--- config.mk ---
export PLATFORM = asap7
export DESIGN_NAME = bc_game_controller
export DESIGN_NICKNAME = d
export VERILOG_FILES = /design/src/rtl/bc_pkg.sv /design/src/rtl/bc_scorer.sv /design/src/rtl/bc_game_controller.sv
export SDC_FILE = /design/constraint.sdc
export NUM_CORES = 1
export LEC_CHECK = 0
export ABC_CLOCK_PERIOD_IN_PS = 815
export BUFFER_PORTS_ARGS = -buffer_cell BUFx2_ASAP7_75t_R
export CAP_MARGIN = 20
export CORE_MARGIN = 0.5
export CORE_UTILIZATION = 42
export CORNER = TC
export CTS_CLUSTER_SIZE = 28
export DETAILED_ROUTE_END_ITERATION = 8
export GPL_TIMING_DRIVEN = 0
export PLACE_DENSITY = 0.57
export SETUP_SLACK_MARGIN = 20.0
export SYNTH_ARGS = -nofsm -noshare
export SYNTH_HDL_FRONTEND = slang
export SYNTH_SLANG_ARGS = --single-unit
--- constraint.sdc ---
# times in ps, capacitances in fF
create_clock -name clock -period 815 [get_ports clock]
set_clock_uncertainty 5 [all_clocks]
set_input_delay 122.25 -clock clock [delete_from_list [all_inputs] [get_ports clock]]
set_output_delay 122.25 -clock clock [all_outputs]
set_load 2 [all_outputs]
--- src/rtl/bc_pkg.sv ---
// rtl/bc_pkg.sv - shared types and helpers for the Bulls & Cows game
package bc_pkg;

   // Game phase, also decoded by the display manager
   typedef enum logic [2:0] {
      IDLE      = 3'd0,
      SECRET_J1 = 3'd1,
      SECRET_J2 = 3'd2,
      GUESS_J1  = 3'd3,
      GUESS_J2  = 3'd4,
      WIN       = 3'd5
   } state_t;

   typedef enum logic [1:0] {
      WIN_NONE = 2'b00,
      WIN_J1   = 2'b01,
      WIN_J2   = 2'b10,
      WIN_DRAW = 2'b11
   } winner_t;

   typedef logic [3:0] digit_t;
   // Element [3] is the leftmost digit (entry[15:12])
   typedef digit_t [3:0] code_t;

   localparam logic [2:0] ALL_BULLS = 3'd4;

   // Increment that sticks at 255
   function automatic logic [7:0] sat_inc8(input logic [7:0] v);
      return (v == 8'hFF) ? v : v + 8'd1;
   endfunction

endpackage

--- src/rtl/bc_scorer.sv ---
// rtl/bc_scorer.sv - combinational entry validation and bulls/cows scoring
module bc_scorer
   import bc_pkg::*;
(
   input  code_t      guess,
   input  code_t      secret,
   output logic       valid,
   output logic [2:0] bulls,
   output logic [2:0] cows
);

   // Validity looks at the guess alone; score compares every digit pair
   always_comb begin
      valid = 1'b1;
      bulls = 3'd0;
      cows  = 3'd0;
      for (int i = 0; i < 4; i++) begin
         if (guess[i] > 4'd9) begin
            valid = 1'b0;
         end
         for (int j = 0; j < 4; j++) begin
            if (i != j && guess[i] == guess[j]) begin
               valid = 1'b0;
            end
            if (guess[i] == secret[j]) begin
               if (i == j) begin
                  bulls = bulls + 3'd1;
               end else begin
                  cows = cows + 3'd1;
               end
            end
         end
      end
   end

endmodule

--- src/rtl/bc_game_controller.sv ---
// rtl/bc_game_controller.sv - Bulls & Cows game sequencer
module bc_game_controller
   import bc_pkg::*;
#(
   parameter int MAX_ATTEMPTS = 10
) (
   input  logic        clock,
   input  logic        reset,
   input  logic        confirm,
   input  logic [15:0] entry,
   output logic [2:0]  phase,
   output logic [2:0]  bulls,
   output logic [2:0]  cows,
   output logic        result_valid,
   output logic        err_invalid,
   output logic [1:0]  winner,
   output logic [7:0]  attempts_j1,
   output logic [7:0]  attempts_j2
);

   state_t      state_q, state_d;
   logic        btn_prev_q, btn_prev_d;
   logic        tick_q, tick_d;
   code_t       secret1_q, secret1_d;
   code_t       secret2_q, secret2_d;
   logic [2:0]  bulls_q, bulls_d;
   logic [2:0]  cows_q, cows_d;
   logic        result_valid_q, result_valid_d;
   logic        err_invalid_q, err_invalid_d;
   winner_t     winner_q, winner_d;
   logic [7:0]  att1_q, att1_d;
   logic [7:0]  att2_q, att2_d;

   code_t       entry_code;
   code_t       opp_secret;
   logic        entry_valid;
   logic [2:0]  score_bulls;
   logic [2:0]  score_cows;
   logic [7:0]  att2_inc;

   assign entry_code = entry;
   // J1 guesses against J2's secret, everyone else against J1's
   assign opp_secret = (state_q == GUESS_J1) ? secret2_q : secret1_q;
   assign att2_inc   = sat_inc8(att2_q);

   bc_scorer u_scorer (
      .guess  (entry_code),
      .secret (opp_secret),
      .valid  (entry_valid),
      .bulls  (score_bulls),
      .cows   (score_cows)
   );

   // Rising-edge detector on the already synchronised button
   always_comb begin
      btn_prev_d = confirm;
      tick_d     = confirm & ~btn_prev_q;
   end

   // Game FSM: acts only on the registered tick
   always_comb begin
      state_d        = state_q;
      secret1_d      = secret1_q;
      secret2_d      = secret2_q;
      bulls_d        = bulls_q;
      cows_d         = cows_q;
      winner_d       = winner_q;
      att1_d         = att1_q;
      att2_d         = att2_q;
      result_valid_d = 1'b0;
      err_invalid_d  = 1'b0;
      case (state_q)
         IDLE: begin
            if (tick_q) begin
               state_d = SECRET_J1;
            end
         end
         SECRET_J1: begin
            if (tick_q) begin
               if (entry_valid) begin
                  secret1_d = entry_code;
                  state_d   = SECRET_J2;
               end else begin
                  err_invalid_d = 1'b1;
               end
            end
         end
         SECRET_J2: begin
            if (tick_q) begin
               if (entry_valid) begin
                  secret2_d = entry_code;
                  state_d   = GUESS_J1;
               end else begin
                  err_invalid_d = 1'b1;
               end
            end
         end
         GUESS_J1: begin
            if (tick_q) begin
               if (entry_valid) begin
                  bulls_d        = score_bulls;
                  cows_d         = score_cows;
                  att1_d         = sat_inc8(att1_q);
                  result_valid_d = 1'b1;
                  if (score_bulls == ALL_BULLS) begin
                     state_d  = WIN;
                     winner_d = WIN_J1;
                  end else begin
                     state_d = GUESS_J2;
                  end
               end else begin
                  err_invalid_d = 1'b1;
               end
            end
         end
         GUESS_J2: begin
            if (tick_q) begin
               if (entry_valid) begin
                  bulls_d        = score_bulls;
                  cows_d         = score_cows;
                  att2_d         = att2_inc;
                  result_valid_d = 1'b1;
                  if (score_bulls == ALL_BULLS) begin
                     state_d  = WIN;
                     winner_d = WIN_J2;
                  end else if (att2_inc == 8'(MAX_ATTEMPTS)) begin
                     state_d  = WIN;
                     winner_d = WIN_DRAW;
                  end else begin
                     state_d = GUESS_J1;
                  end
               end else begin
                  err_invalid_d = 1'b1;
               end
            end
         end
         WIN: begin
            if (tick_q) begin
               secret1_d = '0;
               secret2_d = '0;
               bulls_d   = 3'd0;
               cows_d    = 3'd0;
               att1_d    = 8'd0;
               att2_d    = 8'd0;
               winner_d  = WIN_NONE;
               state_d   = IDLE;
            end
         end
         default: begin
            state_d = IDLE;
         end
      endcase
   end

   // State registers; btn_prev resets high so a held button cannot fire
   always_ff @(posedge clock or negedge reset) begin
      if (!reset) begin
         state_q        <= IDLE;
         btn_prev_q     <= 1'b1;
         tick_q         <= 1'b0;
         secret1_q      <= '0;
         secret2_q      <= '0;
         bulls_q        <= 3'd0;
         cows_q         <= 3'd0;
         result_valid_q <= 1'b0;
         err_invalid_q  <= 1'b0;
         winner_q       <= WIN_NONE;
         att1_q         <= 8'd0;
         att2_q         <= 8'd0;
      end else begin
         state_q        <= state_d;
         btn_prev_q     <= btn_prev_d;
         tick_q         <= tick_d;
         secret1_q      <= secret1_d;
         secret2_q      <= secret2_d;
         bulls_q        <= bulls_d;
         cows_q         <= cows_d;
         result_valid_q <= result_valid_d;
         err_invalid_q  <= err_invalid_d;
         winner_q       <= winner_d;
         att1_q         <= att1_d;
         att2_q         <= att2_d;
      end
   end

   assign phase        = state_q;
   assign bulls        = bulls_q;
   assign cows         = cows_q;
   assign result_valid = result_valid_q;
   assign err_invalid  = err_invalid_q;
   assign winner       = winner_q;
   assign attempts_j1  = att1_q;
   assign attempts_j2  = att2_q;

endmodule

--- asap7_excerpts/config.mk ---
# Some lines of asap7/config.mk
# A value set with ?= is a default, which the design's own settings replace.
export DONT_USE_CELLS          = *x1p*_ASAP7* *xp*_ASAP7*
export DONT_USE_CELLS          += SDF* ICG*
export PLACE_DENSITY ?= 0.60
export MIN_ROUTING_LAYER       ?= M2
export MIN_CLK_ROUTING_LAYER   ?= M4
export MAX_ROUTING_LAYER       ?= M7
--- asap7_excerpts/tech.lef ---
# Some lines of asap7/lef/asap7_tech_1x_201209.lef
LAYER M2
  TYPE ROUTING ;
  DIRECTION HORIZONTAL ;
  WIDTH 0.018 ;
  PITCH 0.045 0.036 ;
END M2
LAYER M3
  TYPE ROUTING ;
  DIRECTION VERTICAL ;
  PITCH 0.036 ;
  WIDTH 0.018 ;
END M3
LAYER M4
  TYPE ROUTING ;
  DIRECTION HORIZONTAL ;
  PITCH 0.048 ;
  WIDTH 0.024 ;
END M4
LAYER M5
  TYPE ROUTING ;
  DIRECTION VERTICAL ;
  PITCH 0.048 ;
  WIDTH 0.024 ;
END M5
LAYER M6
  TYPE ROUTING ;
  DIRECTION HORIZONTAL ;
  PITCH 0.064 ;
  WIDTH 0.032 ;
END M6
LAYER M7
  TYPE ROUTING ;
  DIRECTION VERTICAL ;
  PITCH 0.064 ;
  WIDTH 0.032 ;
  TYPE ROUTING ;
  DIRECTION VERTICAL ;
END M7
# Some lines of asap7/lef/asap7sc7p5t_28_R_1x_220121a.lef
SITE asap7sc7p5t
  CLASS CORE ;
  SIZE 0.054 BY 0.270 ;
END asap7sc7p5t
--- asap7_excerpts/setRC.tcl ---
# Some lines of asap7/setRC.tcl
# Resistance in kohm and capacitance in fF, per um of wire. Final timing uses extracted values instead.
set_layer_rc -layer M2 -resistance 4.62311E-02 -capacitance 1.84542E-01
set_layer_rc -layer M3 -resistance 3.63251E-02 -capacitance 1.53955E-01
set_layer_rc -layer M4 -resistance 2.03083E-02 -capacitance 1.89434E-01
set_layer_rc -layer M5 -resistance 1.93005E-02 -capacitance 1.71593E-01
set_layer_rc -layer M6 -resistance 1.18619E-02 -capacitance 1.76146E-01
set_layer_rc -layer M7 -resistance 1.25311E-02 -capacitance 1.47030E-01
set_wire_rc -signal -resistance 3.23151E-02 -capacitance 1.73323E-01
set_wire_rc -clock -resistance 5.13971E-02 -capacitance 1.44549E-01
--- asap7_excerpts/cells.lib ---
/* Parts of the Liberty data used for synthesis and timing (excerpt, values as in the source). It
   holds, for a selection of cell families, the type with the most total area after synthesis (run
   1). Some cells of the worst setup path after synthesis (run 1) are included. Delay tables are
   given for some arcs of that path, cut to the rows and columns near its slews and loads. Where
   several tables fit an arc's edges, the slowest sets its delay; tables that set no delay on this
   path are left out. Further tables are examples, with their first few index points only. All files
   have the units and conditions of the first. Everything else is left out. */
/* asap7/lib/NLDM/asap7sc7p5t_AO_RVT_TT_nldm_211120.lib.gz */
library (asap7sc7p5t_AO_RVT_TT_nldm_211120) {
  delay_model : table_lookup;
  capacitive_load_unit (1,ff);
  leakage_power_unit : "1pW";
  time_unit : "1ps";
  voltage_unit : "1V";
  input_threshold_pct_fall : 50;
  input_threshold_pct_rise : 50;
  nom_temperature : 25;
  nom_voltage : 0.7;
  output_threshold_pct_fall : 50;
  output_threshold_pct_rise : 50;
  slew_lower_threshold_pct_fall : 10;
  slew_lower_threshold_pct_rise : 10;
  slew_upper_threshold_pct_fall : 90;
  slew_upper_threshold_pct_rise : 90;
  operating_conditions (PVT_0P7V_25C) {
    process : 1;
    temperature : 25;
    voltage : 0.7;
  }
  cell (AO21x1_ASAP7_75t_R) {
    area : 0.08748;
    leakage_power () {
      value : 121.333;
    }
    pin (Y) {
      direction : output;
      function : "(A1 * A2) + (B)";
    }
    pin (A1) {
      direction : input;
      capacitance : 0.556025;
      rise_capacitance : 0.556025;
      fall_capacitance : 0.547479;
    }
    pin (A2) {
      direction : input;
      capacitance : 0.57002;
      rise_capacitance : 0.57002;
      fall_capacitance : 0.56961;
    }
    pin (B) {
      direction : input;
      capacitance : 0.570737;
      rise_capacitance : 0.56451;
      fall_capacitance : 0.570737;
    }
  }
}
/* asap7/lib/NLDM/asap7sc7p5t_OA_RVT_TT_nldm_211120.lib.gz */
library (asap7sc7p5t_OA_RVT_TT_nldm_211120) {
  lu_table_template (delay_template_7x7_x1) {
    variable_1 : input_net_transition;
    variable_2 : total_output_net_capacitance;
  }
  cell (OA211x2_ASAP7_75t_R) {
    area : 0.11664;
    pin (Y) {
      direction : output;
      function : "(A1 * B * C) + (A2 * B * C)";
      timing () {
        related_pin : "B";
        timing_sense : positive_unate;
        timing_type : combinational;
        when : "(A1 * A2 * C)";
        cell_fall (delay_template_7x7_x1) {
          index_1 ("5, 10, 20");
          index_2 ("1.44, 2.88");
          values ( \
            "35.09, 39.0991", \
            "36.8354, 40.8781", \
            "40.1358, 44.159" \
          );
        }
      }
    }
    pin (A1) {
      direction : input;
      capacitance : 0.488092;
      rise_capacitance : 0.483123;
      fall_capacitance : 0.488092;
    }
    pin (A2) {
      direction : input;
      capacitance : 0.516908;
      rise_capacitance : 0.516651;
      fall_capacitance : 0.516908;
    }
    pin (B) {
      direction : input;
      capacitance : 0.393812;
      rise_capacitance : 0.393812;
      fall_capacitance : 0.387549;
    }
    pin (C) {
      direction : input;
      capacitance : 0.404454;
      rise_capacitance : 0.404454;
      fall_capacitance : 0.395856;
    }
  }
}
/* asap7/lib/NLDM/asap7sc7p5t_SEQ_RVT_TT_nldm_220123.lib */
library (asap7sc7p5t_SEQ_RVT_TT_nldm_220123) {
  power_lut_template (passive_power_template_7x1) {
    variable_1 : input_transition_time;
  }
  cell (DFFASRHQNx1_ASAP7_75t_R) {
    area : 0.37908;
    leakage_power () {
      value : 288.555;
    }
    pin (QN) {
      direction : output;
      function : "IQN";
    }
    pin (CLK) {
      direction : input;
      capacitance : 0.462899;
      rise_capacitance : 0.462899;
      fall_capacitance : 0.461096;
      internal_power () {
        when : "(!D * !RESETN * !SETN * !QN)";
        rise_power (passive_power_template_7x1) {
          index_1 ("5, 10, 20");
          values ( \
            "0.267014, 0.264108, 0.259228" \
          );
        }
      }
    }
    pin (D) {
      direction : input;
      capacitance : 0.561679;
      rise_capacitance : 0.561679;
      fall_capacitance : 0.558755;
    }
    pin (RESETN) {
      direction : input;
      capacitance : 0.73979;
      rise_capacitance : 0.73979;
      fall_capacitance : 0.737324;
    }
    pin (SETN) {
      direction : input;
      capacitance : 1.07945;
      rise_capacitance : 1.07724;
      fall_capacitance : 1.07945;
    }
    ff (IQN,IQNN) {
      clear : "!SETN";
      clocked_on : "CLK";
      next_state : "!D";
      preset : "!RESETN";
    }
  }
}
/* asap7/lib/NLDM/asap7sc7p5t_SIMPLE_RVT_TT_nldm_211120.lib.gz */
library (asap7sc7p5t_SIMPLE_RVT_TT_nldm_211120) {
  lu_table_template (delay_template_7x7_x1) {
    variable_1 : input_net_transition;
    variable_2 : total_output_net_capacitance;
  }
  cell (AND2x2_ASAP7_75t_R) {
    area : 0.08748;
    pin (Y) {
      direction : output;
      function : "(A * B)";
      timing () {
        related_pin : "A";
        timing_sense : positive_unate;
        timing_type : combinational;
        cell_rise (delay_template_7x7_x1) {
          index_1 ("40, 80, 160");
          index_2 ("1.44, 2.88");
          values ( \
            "27.0086, 30.6699", \
            "32.5151, 36.3332", \
            "39.8193, 43.8073" \
          );
        }
      }
    }
    pin (A) {
      direction : input;
      capacitance : 0.483326;
      rise_capacitance : 0.483326;
      fall_capacitance : 0.470103;
    }
    pin (B) {
      direction : input;
      capacitance : 0.526322;
      rise_capacitance : 0.526025;
      fall_capacitance : 0.526322;
    }
  }
  cell (AND4x1_ASAP7_75t_R) {
    area : 0.10206;
    leakage_power () {
      value : 92.1278;
    }
    pin (Y) {
      direction : output;
      function : "(A * B * C * D)";
    }
    pin (A) {
      direction : input;
      capacitance : 0.59462;
      rise_capacitance : 0.593463;
      fall_capacitance : 0.59462;
    }
    pin (B) {
      direction : input;
      capacitance : 0.552521;
      rise_capacitance : 0.552521;
      fall_capacitance : 0.541169;
    }
    pin (C) {
      direction : input;
      capacitance : 0.549304;
      rise_capacitance : 0.549304;
      fall_capacitance : 0.53609;
    }
    pin (D) {
      direction : input;
      capacitance : 0.567779;
      rise_capacitance : 0.567779;
      fall_capacitance : 0.554802;
    }
  }
  cell (NAND2x1_ASAP7_75t_R) {
    area : 0.08748;
    pin (Y) {
      direction : output;
      function : "(!A) + (!B)";
      timing () {
        related_pin : "A";
        timing_sense : negative_unate;
        timing_type : combinational;
        cell_rise (delay_template_7x7_x1) {
          index_1 ("20, 40");
          index_2 ("0.72, 1.44, 2.88");
          values ( \
            "15.7507, 18.7545, 24.5881", \
            "21.3315, 25.3203, 32.1452" \
          );
        }
      }
    }
    pin (A) {
      direction : input;
      capacitance : 0.990183;
      rise_capacitance : 0.990183;
      fall_capacitance : 0.953971;
    }
    pin (B) {
      direction : input;
      capacitance : 0.990331;
      rise_capacitance : 0.988843;
      fall_capacitance : 0.990331;
    }
  }
  cell (OR3x1_ASAP7_75t_R) {
    area : 0.08748;
    pin (Y) {
      direction : output;
      function : "(A) + (B) + (C)";
      timing () {
        related_pin : "C";
        timing_sense : positive_unate;
        timing_type : combinational;
        cell_rise (delay_template_7x7_x1) {
          index_1 ("10, 20, 40");
          index_2 ("0.72, 1.44");
          values ( \
            "16.0139, 19.159", \
            "19.1532, 22.2542", \
            "23.645, 26.787" \
          );
        }
      }
    }
    pin (A) {
      direction : input;
      capacitance : 0.591509;
      rise_capacitance : 0.591509;
      fall_capacitance : 0.589412;
    }
    pin (B) {
      direction : input;
      capacitance : 0.553062;
      rise_capacitance : 0.541743;
      fall_capacitance : 0.553062;
    }
    pin (C) {
      direction : input;
      capacitance : 0.553348;
      rise_capacitance : 0.540973;
      fall_capacitance : 0.553348;
    }
  }
  cell (XNOR2x1_ASAP7_75t_R) {
    area : 0.17496;
    pin (Y) {
      direction : output;
      function : "(A * B) + (!A * !B)";
      timing () {
        related_pin : "A";
        timing_sense : positive_unate;
        timing_type : combinational;
        when : "B";
        cell_fall (delay_template_7x7_x1) {
          index_1 ("5, 10, 20, 40");
          index_2 ("0.72, 1.44, 2.88");
          values ( \
            "17.6996, 19.9394, 24.0637", \
            "19.3918, 21.6212, 25.8281", \
            "22.6639, 24.9484, 29.152", \
            "27.9816, 30.2574, 34.5572" \
          );
        }
      }
    }
    pin (A) {
      direction : input;
      capacitance : 1.51956;
      rise_capacitance : 1.48636;
      fall_capacitance : 1.51956;
    }
    pin (B) {
      direction : input;
      capacitance : 1.51635;
      rise_capacitance : 1.50544;
      fall_capacitance : 1.51635;
    }
  }
  cell (XNOR2x2_ASAP7_75t_R) {
    area : 0.16038;
    leakage_power () {
      value : 236.537;
    }
    pin (Y) {
      direction : output;
      function : "(A * B) + (!A * !B)";
    }
    pin (A) {
      direction : input;
      capacitance : 0.972655;
      rise_capacitance : 0.968393;
      fall_capacitance : 0.972655;
    }
    pin (B) {
      direction : input;
      capacitance : 0.940348;
      rise_capacitance : 0.940348;
      fall_capacitance : 0.83577;
    }
  }
}
# Cells and area after synthesis (run 1), for the excerpt's cell types
# lib_cell count total_area_um2
set synth_cell_usage {}
lappend synth_cell_usage {DFFASRHQNx1 63 23.882}
lappend synth_cell_usage {XNOR2x2 67 10.745}
lappend synth_cell_usage {AO21x1 65 5.686}
lappend synth_cell_usage {AND4x1 36 3.674}
lappend synth_cell_usage {AND2x2 33 2.887}
lappend synth_cell_usage {OR3x1 27 2.362}
lappend synth_cell_usage {NAND2x1 23 2.012}
lappend synth_cell_usage {OA211x2 11 1.283}
lappend synth_cell_usage {XNOR2x1 1 0.175}
lappend synth_cell_usage {{other types (35)} 345 37.529}
lappend synth_cell_usage {{all cells} 671 90.236}

# Slew, load and delay along the worst setup path after synthesis (run 1)
# OpenSTA, ideal clock, no wires.
dict set report synth_path_start {
  kind {input -> register}
  port_arrival_ps 122.2
}
# lib_cell arc edges input_slew_ps load_cap_fF cell_delay_ps
set synth_arcs {}
lappend synth_arcs {BUFx2 A->Y fall->fall 0.0 8.13 29.1}
lappend synth_arcs {INVx1 A->Y fall->rise 31.4 1.56 18.9}
lappend synth_arcs {OR3x1 A->Y rise->rise 21.9 1.70 22.4}
lappend synth_arcs {AOI211x1 A1->Y rise->fall 18.2 2.76 29.4}
lappend synth_arcs {OA211x2 C->Y fall->fall 45.9 1.11 51.0}
lappend synth_arcs {OR3x1 B->Y fall->fall 14.7 2.25 36.6}
lappend synth_arcs {NAND2x1 A->Y fall->rise 22.1 1.44 19.4}
lappend synth_arcs {XOR2x2 A->Y rise->fall 21.8 0.99 29.9}
lappend synth_arcs {NAND2x1 B->Y fall->rise 10.4 1.82 14.9}
lappend synth_arcs {FAx1 A->SN rise->rise 24.0 1.59 55.2}
lappend synth_arcs {AND2x2 A->Y rise->rise 57.5 1.72 30.1}
lappend synth_arcs {INVx1 A->Y rise->fall 14.1 1.11 10.2}
lappend synth_arcs {OR3x1 B->Y fall->fall 11.1 0.39 27.2}
lappend synth_arcs {OA211x2 B->Y fall->fall 9.7 2.63 40.1}
lappend synth_arcs {XNOR2x1 A->Y fall->fall 19.7 1.95 26.3}
lappend synth_arcs {XNOR2x2 A->Y fall->rise 19.1 1.46 32.6}
lappend synth_arcs {AND4x1 D->Y rise->rise 12.8 0.54 29.9}
lappend synth_arcs {OR3x1 C->Y rise->rise 13.1 0.56 16.3}
dict set report synth_path_end {
  t_arrival_ps 641.7
  required_time_ps 791.2
  path_slack_ps 149.5
}

==> results of run 1 <==
-- report_power, final --
group	internal, mW	switching, mW
clock	0.0278	0.0340
combinational	0.339	0.300
sequential	0.122	0.0277
total	0.489	0.362
-- logic make-up (layout without fill, tap and decap cells) --
| kind of cell | after synthesis | after routing |
|---|---|---|
| buf+inv | 115 | 165 |
| simple gates | 217 | 217 |
| fa+ha+maj | 6 | 6 |
| flops | 63 | 63 |
| compound gates | 175 | 175 |
| other cells | 1 | 63 |
| xor+xnor | 94 | 94 |
-- through the flow --
step	setup WS [ps]	utilization, %	cell area (um2)	std cells	hold slack, ps
floorplan	149.5	-	92.95	733	50.14
global placement	96.49	46.41	98.65	876	52.27
detailed placement	91.07	46.41	98.65	876	52.86
CTS	93.61	47.10	100.1	891	51.22
global route	64.88	47.10	100.1	891	47.30
finish	92.36	47.10	100.1	891	51.27
-- worst max-delay path: stages (launching register included) --
cell,delay [ps]
DFFASRHQNx1,82
INVx2,27
BUFx2,39
AND4x1,46
OA21x2,31
AOI211x1,21
OA211x2,56
OR3x1,38
NAND2x1,22
XOR2x2,31
NAND2x1,15
FAx1,64
AND2x2,33
INVx1,12
OR3x1,28
OA211x2,41
XNOR2x1,28
XNOR2x2,34
AND4x1,31
OR3x1,17
-- cell type report --
cell class | count | area, um2
Fill cell | 1112 | 112.5
Multi-Input combinational cell | 492 | 59.21
Sequential cell | 63 | 23.88
Buffer | 50 | 4.170
Tap cell | 108 | 3.149
Inverter | 65 | 2.931
Tie cell | 63 | 2.756
Timing Repair Buffer | 35 | 2.552
Clock buffer | 12 | 1.239
Clock inverter | 3 | 0.2333
-- worst max path at each step --
stage | to | slack [ps] | cells after the start
after global routing | cows[2] | 65 | 19
after CTS | cows[2] | 94 | 19
final | cows[2] | 92 | 19
after global placement | cows[2] | 96 | 18
after detailed placement | cows[2] | 91 | 18
after floorplan | cows[2] | 149 | 18
-- sequential cells by signal (all words and copies together) (netlist names) --
register      cells
secret1_q        16
err_invalid       1
btn_prev_q        1
bulls             3
secret2_q        16
result_valid      1
tick_q            1
winner            2
phase             3
cows              3
attempts_j1       8
attempts_j2       8
-- routing by layer --
metal	up-vias	global-route usage [%]
M7	-	0
M6	0	0
M5	0	2.390
M4	60	1.724
M3	307	20.18
M2	3648	24.65
M1	2465	-
-- cells in the mapped netlist, types with 10 or more instances --
master / n
AND2x2: 33
AND3x1: 15
AND4x1: 36
AO211x2: 14
AO21x1: 65
AOI211x1: 11
BUFx2: 38
DFFASRHQNx1: 63
INVx1: 62
NAND2x1: 23
NOR2x1: 33
OA211x2: 11
OA21x2: 32
OA31x2: 10
OAI21x1: 11
OR2x2: 17
OR3x1: 27
OR4x1: 19
XNOR2x2: 67
XOR2x2: 26
==> results.md, run 1 <==
* Post-CTS setup buffers at 0
* Share of flip-flops with an asynchronous set or reset at 100.0%
* Ys Warns at 1
* Final setup viols at 0
* DRC errors left at 0
* Critical R2R Launch: phase[1]
* Worst-Skew Late Latency at 63 ps
* Max H-tree Level at 3
* Vias per cell at 7.273
* Clock sinks at 63
* Commonest non-fill, non-tap cell in the layout: BUFx2
* Crit share post-route at 88.67%
* Detailed-routing wirelength on M2 at 843 um
* CP arrival at 764 ps
* Layout area overhead at 10.95%
* Core region area at 212.6 um2
* Compound-Gate Fraction of Synth Area at 24.85%
* Class of the worst hold path: reg -> reg
* Worst Hold Launch: cows[1]
* Clock root cell: BUFx4
* Leakage at 74.21 nW
* Synth unique cells at 44
* Worst R2R Path Depth at 19
* Vias in the first global route at 5936
* Most frequent cells in the layout: 75 x BUFx2, 67 x XNOR2x2, 65 x AO21x1
* Top_reg_cell synth: DFFASRHQNx1
* Hold Path Stages at 1
* Hold Buf Count CTS at 0
* Setup_tns at 0 ps
* FF-to-FF setup slack at 92 ps
* DR vias at 6480
* Clk pin slew, worst setup/hold paths at 22 ps
* Share of Yosys cell area claimed by the top area cell type at 26.47%
* Die area at 245.1 um2
* First-pass GRT wire length at 3.092 mm
* Largest net degree at the start of global routing at 64
* Maximum vdd drop at 2.860 mV
* Max Freq at 1384 MHz
* Max-slew headroom at 10.04%
* Hold Violations, Final at 0
* IO buf count at 35
* Setup crit end kind: flip-flop
* MaxCap Viol Count at 0
* DRT iter0 DRCs at 162
* Worst-Margin Slew at 287.9 ps
* Max Slew Vio Count at 0
* Top Metal Used: M5
* Adder-cell share of the synthesized area at 1.034%
* DR WL M3 at 993 um
* Remaining antenna violation count at 0
* R2R Path End: cows[2]
* Gr ovfl total at 0
* Routability Congestion at 0.6022
* Tmin final at 722.6 ps
* Synth Cell Area at 90.24 um2
* Mapped Avg Cell Area at 0.1345 um2
* Io pins at 48
* Number of iterations in the first detailed-routing pass at 4
* CTS tree: built
* Gr usage total at 10.06%
* Wire per inst at 2.254 um
* Post-DP HPWL at 1.573 mm
* Clock Path Buffers at 2
* XOR/XNOR Fraction of Synth Area at 16.72%
* Post-cts sizing count at 0
* CP Data Required Time at 856 ps
* Worst setup startpoint: phase[1]
* WS Path Type: reg -> reg
* Total wire length at 2.008 mm
* Top cells by area, synth: DFFASRHQNx1 26%, XNOR2x2 12%, AO21x1 6.3%
* Antenna diodes at 0
* Standard-cell rows at 54
* Register bit total from synthesis at 63
* Initial core utilization at 42.45%
* Share of cells above drive strength 1 at 41.76%
* Status: completed
* Unrepaired setup endpoints after global routing: no
* Post-synthesis sequential area ratio at 26.47%
* Die X-Extent at 15.66 um
* Hold endpoint: cows[1]
* Fin nets at 800
* Largest family of logic cells by synthesized area: compound AO/OA/AOI/OAI gates
* Final Power at 0.8514 mW
* CTS Buf Count at 9
* Worst setup SP type: flip-flop
* CP max FO at 10
* M4 routed WL at 120 um
* Die height at 15.66 um
* Cells after Synth at 671
* Simple-Gate Fraction of Synth Area at 23.01%
* Cell Pwr Density at 8504 mW/mm2
* Dominant cell type by area after synthesis: DFFASRHQNx1
(Power assumes the default switching activity.)
==> run 2: changes to the inputs <==
Settings changed: CORE_UTILIZATION 42 to 45, PLACE_DENSITY 0.57 to 0.6.
==> run 2 against run 1 <==
Net effect: fmax shrank 0.89%; critical path depth is the same; core utilization increased by 3.9 points; power is 2.0% higher; flip-flop and latch count unchanged; clock-buffer cell count fell by 1; sequential power is essentially flat; largest cell class unchanged.
==> results.md, run 2 (synthesized netlist as in run 1, its figures left out) <==
* Antenna diodes at 0
* Critical Path, Cell by Cell: INVx2 > BUFx2 > AND4x1 > OA21x2 > AOI211x1 > OA211x2 > OR3x1 > NAND2x1 > XOR2x2 > NAND2x1 > FAx1 > AND2x2 > INVx1 > OR3x1 > OA211x2 > XNOR2x1 > XNOR2x2 > AND4x1 > OR3x1
* MaxCap Viol Count at 0
* CP most frequent cell: OR3x1
* CP arrival at 771 ps
* # fillers at 1064
* Gr usage total at 11.09%
* Layout area overhead at 11.81%
* Seq pwr share at 17.0%
* Clk pin slew, worst setup/hold paths at 24 ps
* IO buf count at 35
* Post-CTS setup buffers at 0
* Max Slew Vio Count at 0
* Sw Share at 43.05%
* Clock root cell: BUFx4
* Clock Path Buffers at 2
* Maximum vdd drop at 2.339 mV
* First-pass GRT wire length at 3.199 mm
* Vias per cell at 7.338
* Remaining antenna violation count at 0
* Io pins at 48
* Setup crit end kind: flip-flop
* Worst-Skew Late Latency at 63 ps
* Core region area at 197.9 um2
* CP Data Required Time at 857 ps
* Worst-Margin Slew at 129.3 ps
* Setup_tns at 0 ps
* Unrepaired setup endpoints after global routing: no
* CTS tree: built
* WHS at 51.23 ps
* CP max stage delay at 82 ps
* P_int at 0.4945 mW
* Class of the worst hold path: reg -> reg
* Routability Congestion at 0.5763
* Area of the multi-input gates at 59.21 um2
* Switch Pwr at 0.3739 mW
* Clk pwr share at 8.1%
* Combinational power share at 74.9%
* Largest net degree at the start of global routing at 64
* Final setup viols at 0
* Max H-tree Level at 3
* Commonest non-fill, non-tap cell in the layout: BUFx2
* Die X-Extent at 15.16 um
* Hold Violations, Final at 0
* DRC errors left at 0
* Reg area at 23.88 um2
* Leading registers by flop count: secret1_q: 16 flops, secret2_q: 16 flops
* Most frequent cells in the layout: 73 x BUFx2, 67 x XNOR2x2, 65 x AO21x1
* Die height at 15.16 um
* Leakage at 75.64 nW
* Status: completed
* Hold Buf Count CTS at 0
* Wire per inst at 2.338 um
* Post-DP HPWL at 1.588 mm
* WS Path Type: reg -> reg
* Crit share post-route at 89.47%
* Slowest cell on the critical path: DFFASRHQNx1
* Fin nets at 802
* Vias in the first global route at 6158
* Initial core utilization at 45.60%
* Number of iterations in the first detailed-routing pass at 4
* Post-cts sizing count at 0
* Worst setup SP type: flip-flop
* CP max FO at 10
* Standard-cell rows at 52
* Max-slew headroom at 59.58%
* DRT iter0 DRCs at 108
* Total wire length at 2.081 mm
* Die area at 229.8 um2
* Cell Pwr Density at 8609 mW/mm2
* Max Freq at 1371 MHz
* Share of cells above drive strength 1 at 41.98%
* Tmin final at 729.2 ps
* Clock sinks at 63
* DR vias at 6531
* CTS Buf Count at 9
* Gr ovfl total at 0
[run 2: routing by layer]
metal / wire length [um] / global-route usage, %
M2: 810 / 24.94
M3: 1118 / 24.68
M4: 115 / 1.624
M5: 36 / 2.205
M6: 0 / 0
M7: 0 / 0
[run 2: path summary, 6_finish.rpt]
check                         start              to  slack (ps)  cells past startpoint
max                        phase[1]         cows[2]          86                     19
min                         cows[0]         cows[0]          51                      1
max reg2reg                phase[1]         cows[2]          86                     19
min reg2reg                 cows[0]         cows[0]          51                      1
max in group asynchronous     reset    secret2_q[3]         630                      3
min in group asynchronous     reset  attempts_j2[5]          62                      1
[run 2: area by class of cell]
| class | count | share of cell area (%) |
|---|---|---|
| timing repair buffer | 37 | 3.107 |
| sequential | 63 | 23.67 |
| tie | 63 | 2.731 |
| clock buffer | 11 | 1.286 |
| buffer | 50 | 4.133 |
| multi-input combinational | 492 | 58.68 |
| inverter | 65 | 2.905 |
| clock inverter | 5 | 0.4769 |
| tap | 104 | 3.006 |
[run 2: power groups by stage]
stage	Clock [mW]	Sequential, mW	Combinational (mW)
after global routing	0.0749	0.150	0.672
after CTS	0.0717	0.148	0.647
after global placement	0	0.150	0.637
after detailed placement	0	0.151	0.645
after floorplan	0	0.146	0.575
final	0.0703	0.148	0.650
[run 2: worst max-delay path, delay by kind of cell, from the launching register on]
family	cells	cell delay (ps)
AO/OA/AOI/OAI	4	150
XOR/XNOR	3	93
adder cells (fa/ha/maj)	1	65
buffers and inverters	3	80
flip-flops	1	82
AND/OR/NAND/NOR	8	233
[run 2: metrics by stage]
step / setup WS, ps / power (mW) / util (%) / cells / area [um2]
final: 85.84 / 0.8686 / 50.99 / 890 / 100.9
after global routing: 64.58 / 0.8974 / 50.99 / 890 / 100.9
after CTS: 90.59 / 0.8669 / 50.69 / 888 / 100.3
after detailed placement: 89.21 / 0.7954 / 49.79 / 872 / 98.53
after global placement: 98.45 / 0.7874 / 49.79 / 872 / 98.53
after floorplan: 149.5 / 0.7209 / - / 733 / 92.95
==> run 3: changes to the inputs <==
Settings changed: BUFFER_PORTS_ARGS -buffer_cell BUFx2_ASAP7_75t_R to -buffer_cell BUFx4_ASAP7_75t_R, CTS_CLUSTER_SIZE 28 to 8, PLACE_DENSITY 0.6 to default.
==> run 3 against run 2 <==
Net effect: worst hold slack improved by 0.15 ps; cell area increased by 0.78%; final cell count decreased by 0.22%; global-route usage increased by 0.055 points; power increased by 0.85%; via count increased by 0.75%; core utilization increased by 0.40 points; flip-flop and latch count unchanged; clock power increased by 7.5%; non-clock buffer count decreased by 2; critical endpoint unchanged; largest cell class unchanged; highest routed layer unchanged.
==> results.md, run 3 (synthesized netlist as in run 1, its figures left out) <==
* Status: completed
* Vias in the first global route at 6221
* Max Freq at 1379 MHz
* Final non-filler cell total at 888
* Largest net degree at the start of global routing at 64
* Die height at 15.16 um
* Final setup viols at 0
* Class of the worst hold path: reg -> reg
* Setup crit end kind: flip-flop
* Post-cts sizing count at 0
* CP max stage delay at 84 ps
* Most frequent cells in the layout: 67 x XNOR2x2, 65 x AO21x1, 63 x DFFASRHQNx1, 63 x TIEHIx1, 62 x INVx1
* Worst R2R Path Depth at 19
* Share of cells above drive strength 1 at 41.84%
* CP Data Required Time at 857 ps
* Antenna diodes at 0
* Max H-tree Level at 3
* Worst-Skew Late Latency at 64 ps
* Setup_tns at 0 ps
* CP arrival at 767 ps
* Die area at 229.8 um2
* Total wire length at 2.062 mm
* Wire per inst at 2.322 um
* MaxCap Viol Count at 0
* Maximum vdd drop at 1.979 mV
* DR vias at 6580
* Leading registers by flop count: secret1_q: 16 flops, secret2_q: 16 flops
* Standard-cell rows at 52
* Hold Buf Count CTS at 0
* Tmin final at 725.3 ps
* Commonest non-fill, non-tap cell in the layout: XNOR2x2
* Number of iterations in the first detailed-routing pass at 4
* Min setup slack post-route at 89.70 ps
* WS Path Type: reg -> reg
* First-pass GRT wire length at 3.202 mm
* Crit path buf inv count at 3
* Unrepaired setup endpoints after global routing: no
* Vias per cell at 7.410
* Crit share post-route at 88.99%
* Gr ovfl total at 0
* Cell depth of the worst setup path at 19
* Clock Path Buffers at 2
* Post-CTS setup buffers at 0
* Routability Congestion at 0.5713
* IO buf count at 35
* Critical Path, Cell by Cell: INVx2 > BUFx2 > AND4x1 > OR3x1 > AOI211x1 > OA211x2 > OR3x1 > NAND2x1 > XOR2x2 > NAND2x1 > FAx1 > AND2x2 > INVx1 > OR3x1 > OA211x2 > XNOR2x1 > XNOR2x2 > AND4x1 > OR3x1
* Die X-Extent at 15.16 um
* Worst setup SP type: flip-flop
* CP most frequent cell: OR3x1
* WHS at 51.39 ps
* Hold Path Stages at 1
* Io pins at 48
* DRC errors left at 0
* Gr usage total at 11.15%
* CTS tree: built
* Slowest cell on the critical path: DFFASRHQNx1
* Max-slew headroom at 37.16%
* Fin nets at 800
* Clock root cell: BUFx4
* Clock sinks at 63
* Setup WS pre-CTS at 85.59 ps
* Family with the most delay on the worst path: simple AND/OR/NAND/NOR gates
* Final Power at 0.8759 mW
* Layout area overhead at 12.68%
* Clk pin slew, worst setup/hold paths at 23 ps
* Post-DP HPWL at 1.569 mm
* DRT iter0 DRCs at 125
* Worst-Margin Slew at 201.1 ps
* Remaining antenna violation count at 0
* Max Slew Vio Count at 0
* Core region area at 197.9 um2
* Cell Pwr Density at 8615 mW/mm2
* CTS Buf Count at 9
* Leakage at 77.82 nW
* Initial core utilization at 45.60%
* CP max FO at 10
* Placed Cells incl. Taps at 872
* Hold Violations, Final at 0
-- run 3: cell type report --
type                    count  area, um2
clock inverters             4     0.5978
clock buffers              12      1.531
multi-input cells         492      59.21
repair buffers             35      3.572
fillers                  1037      96.20
plain buffers              50      4.170
well taps                 104      3.033
tie cells                  63      2.756
flip-flops and latches     63      23.88
inverters                  65      2.931
-- run 3: path summary, 6_finish.rpt --
check,startpoint,end,slack [ps]
min in group asynchronous,reset,attempts_j2[5],64
worst max-delay path,phase[1],cows[2],90
worst min register to register,cows[1],cows[1],51
worst max register to register,phase[1],cows[2],90
worst min-delay path,cows[1],cows[1],51
max in group asynchronous,reset,btn_prev_q,635
-- run 3: worst register-to-register path, stage by stage (launching register included) --
cell	delay (ps)
DFFASRHQNx1	84
INVx2	28
BUFx2	40
AND4x1	42
OR3x1	25
AOI211x1	33
OA211x2	54
OR3x1	39
NAND2x1	23
XOR2x2	31
NAND2x1	16
FAx1	66
AND2x2	33
INVx1	11
OR3x1	28
OA211x2	41
XNOR2x1	28
XNOR2x2	34
AND4x1	31
OR3x1	18
-- run 3: where the power goes --
group          switching [mW]  internal [mW]
logic                   0.308          0.345
clock network          0.0377         0.0379
registers              0.0260          0.122
-- run 3: stage by stage --
step,instance area [um2],utilization [%]
2_1_floorplan,92.95,-
3_3_place_gp,99.55,50.31
3_5_place_dp,99.55,50.31
4_1_cts,101.7,51.39
5_1_grt,101.7,51.39
6_report,101.7,51.39
-- run 3: routing by layer --
metal	wire, um	vias to the layer above	GRT usage (%)
M7	0	-	0
M2	763	3721	24.69
M5	36	0	2.097
M3	1121	345	25.00
M4	141	49	1.900
M1	-	2465	-
M6	0	0	0
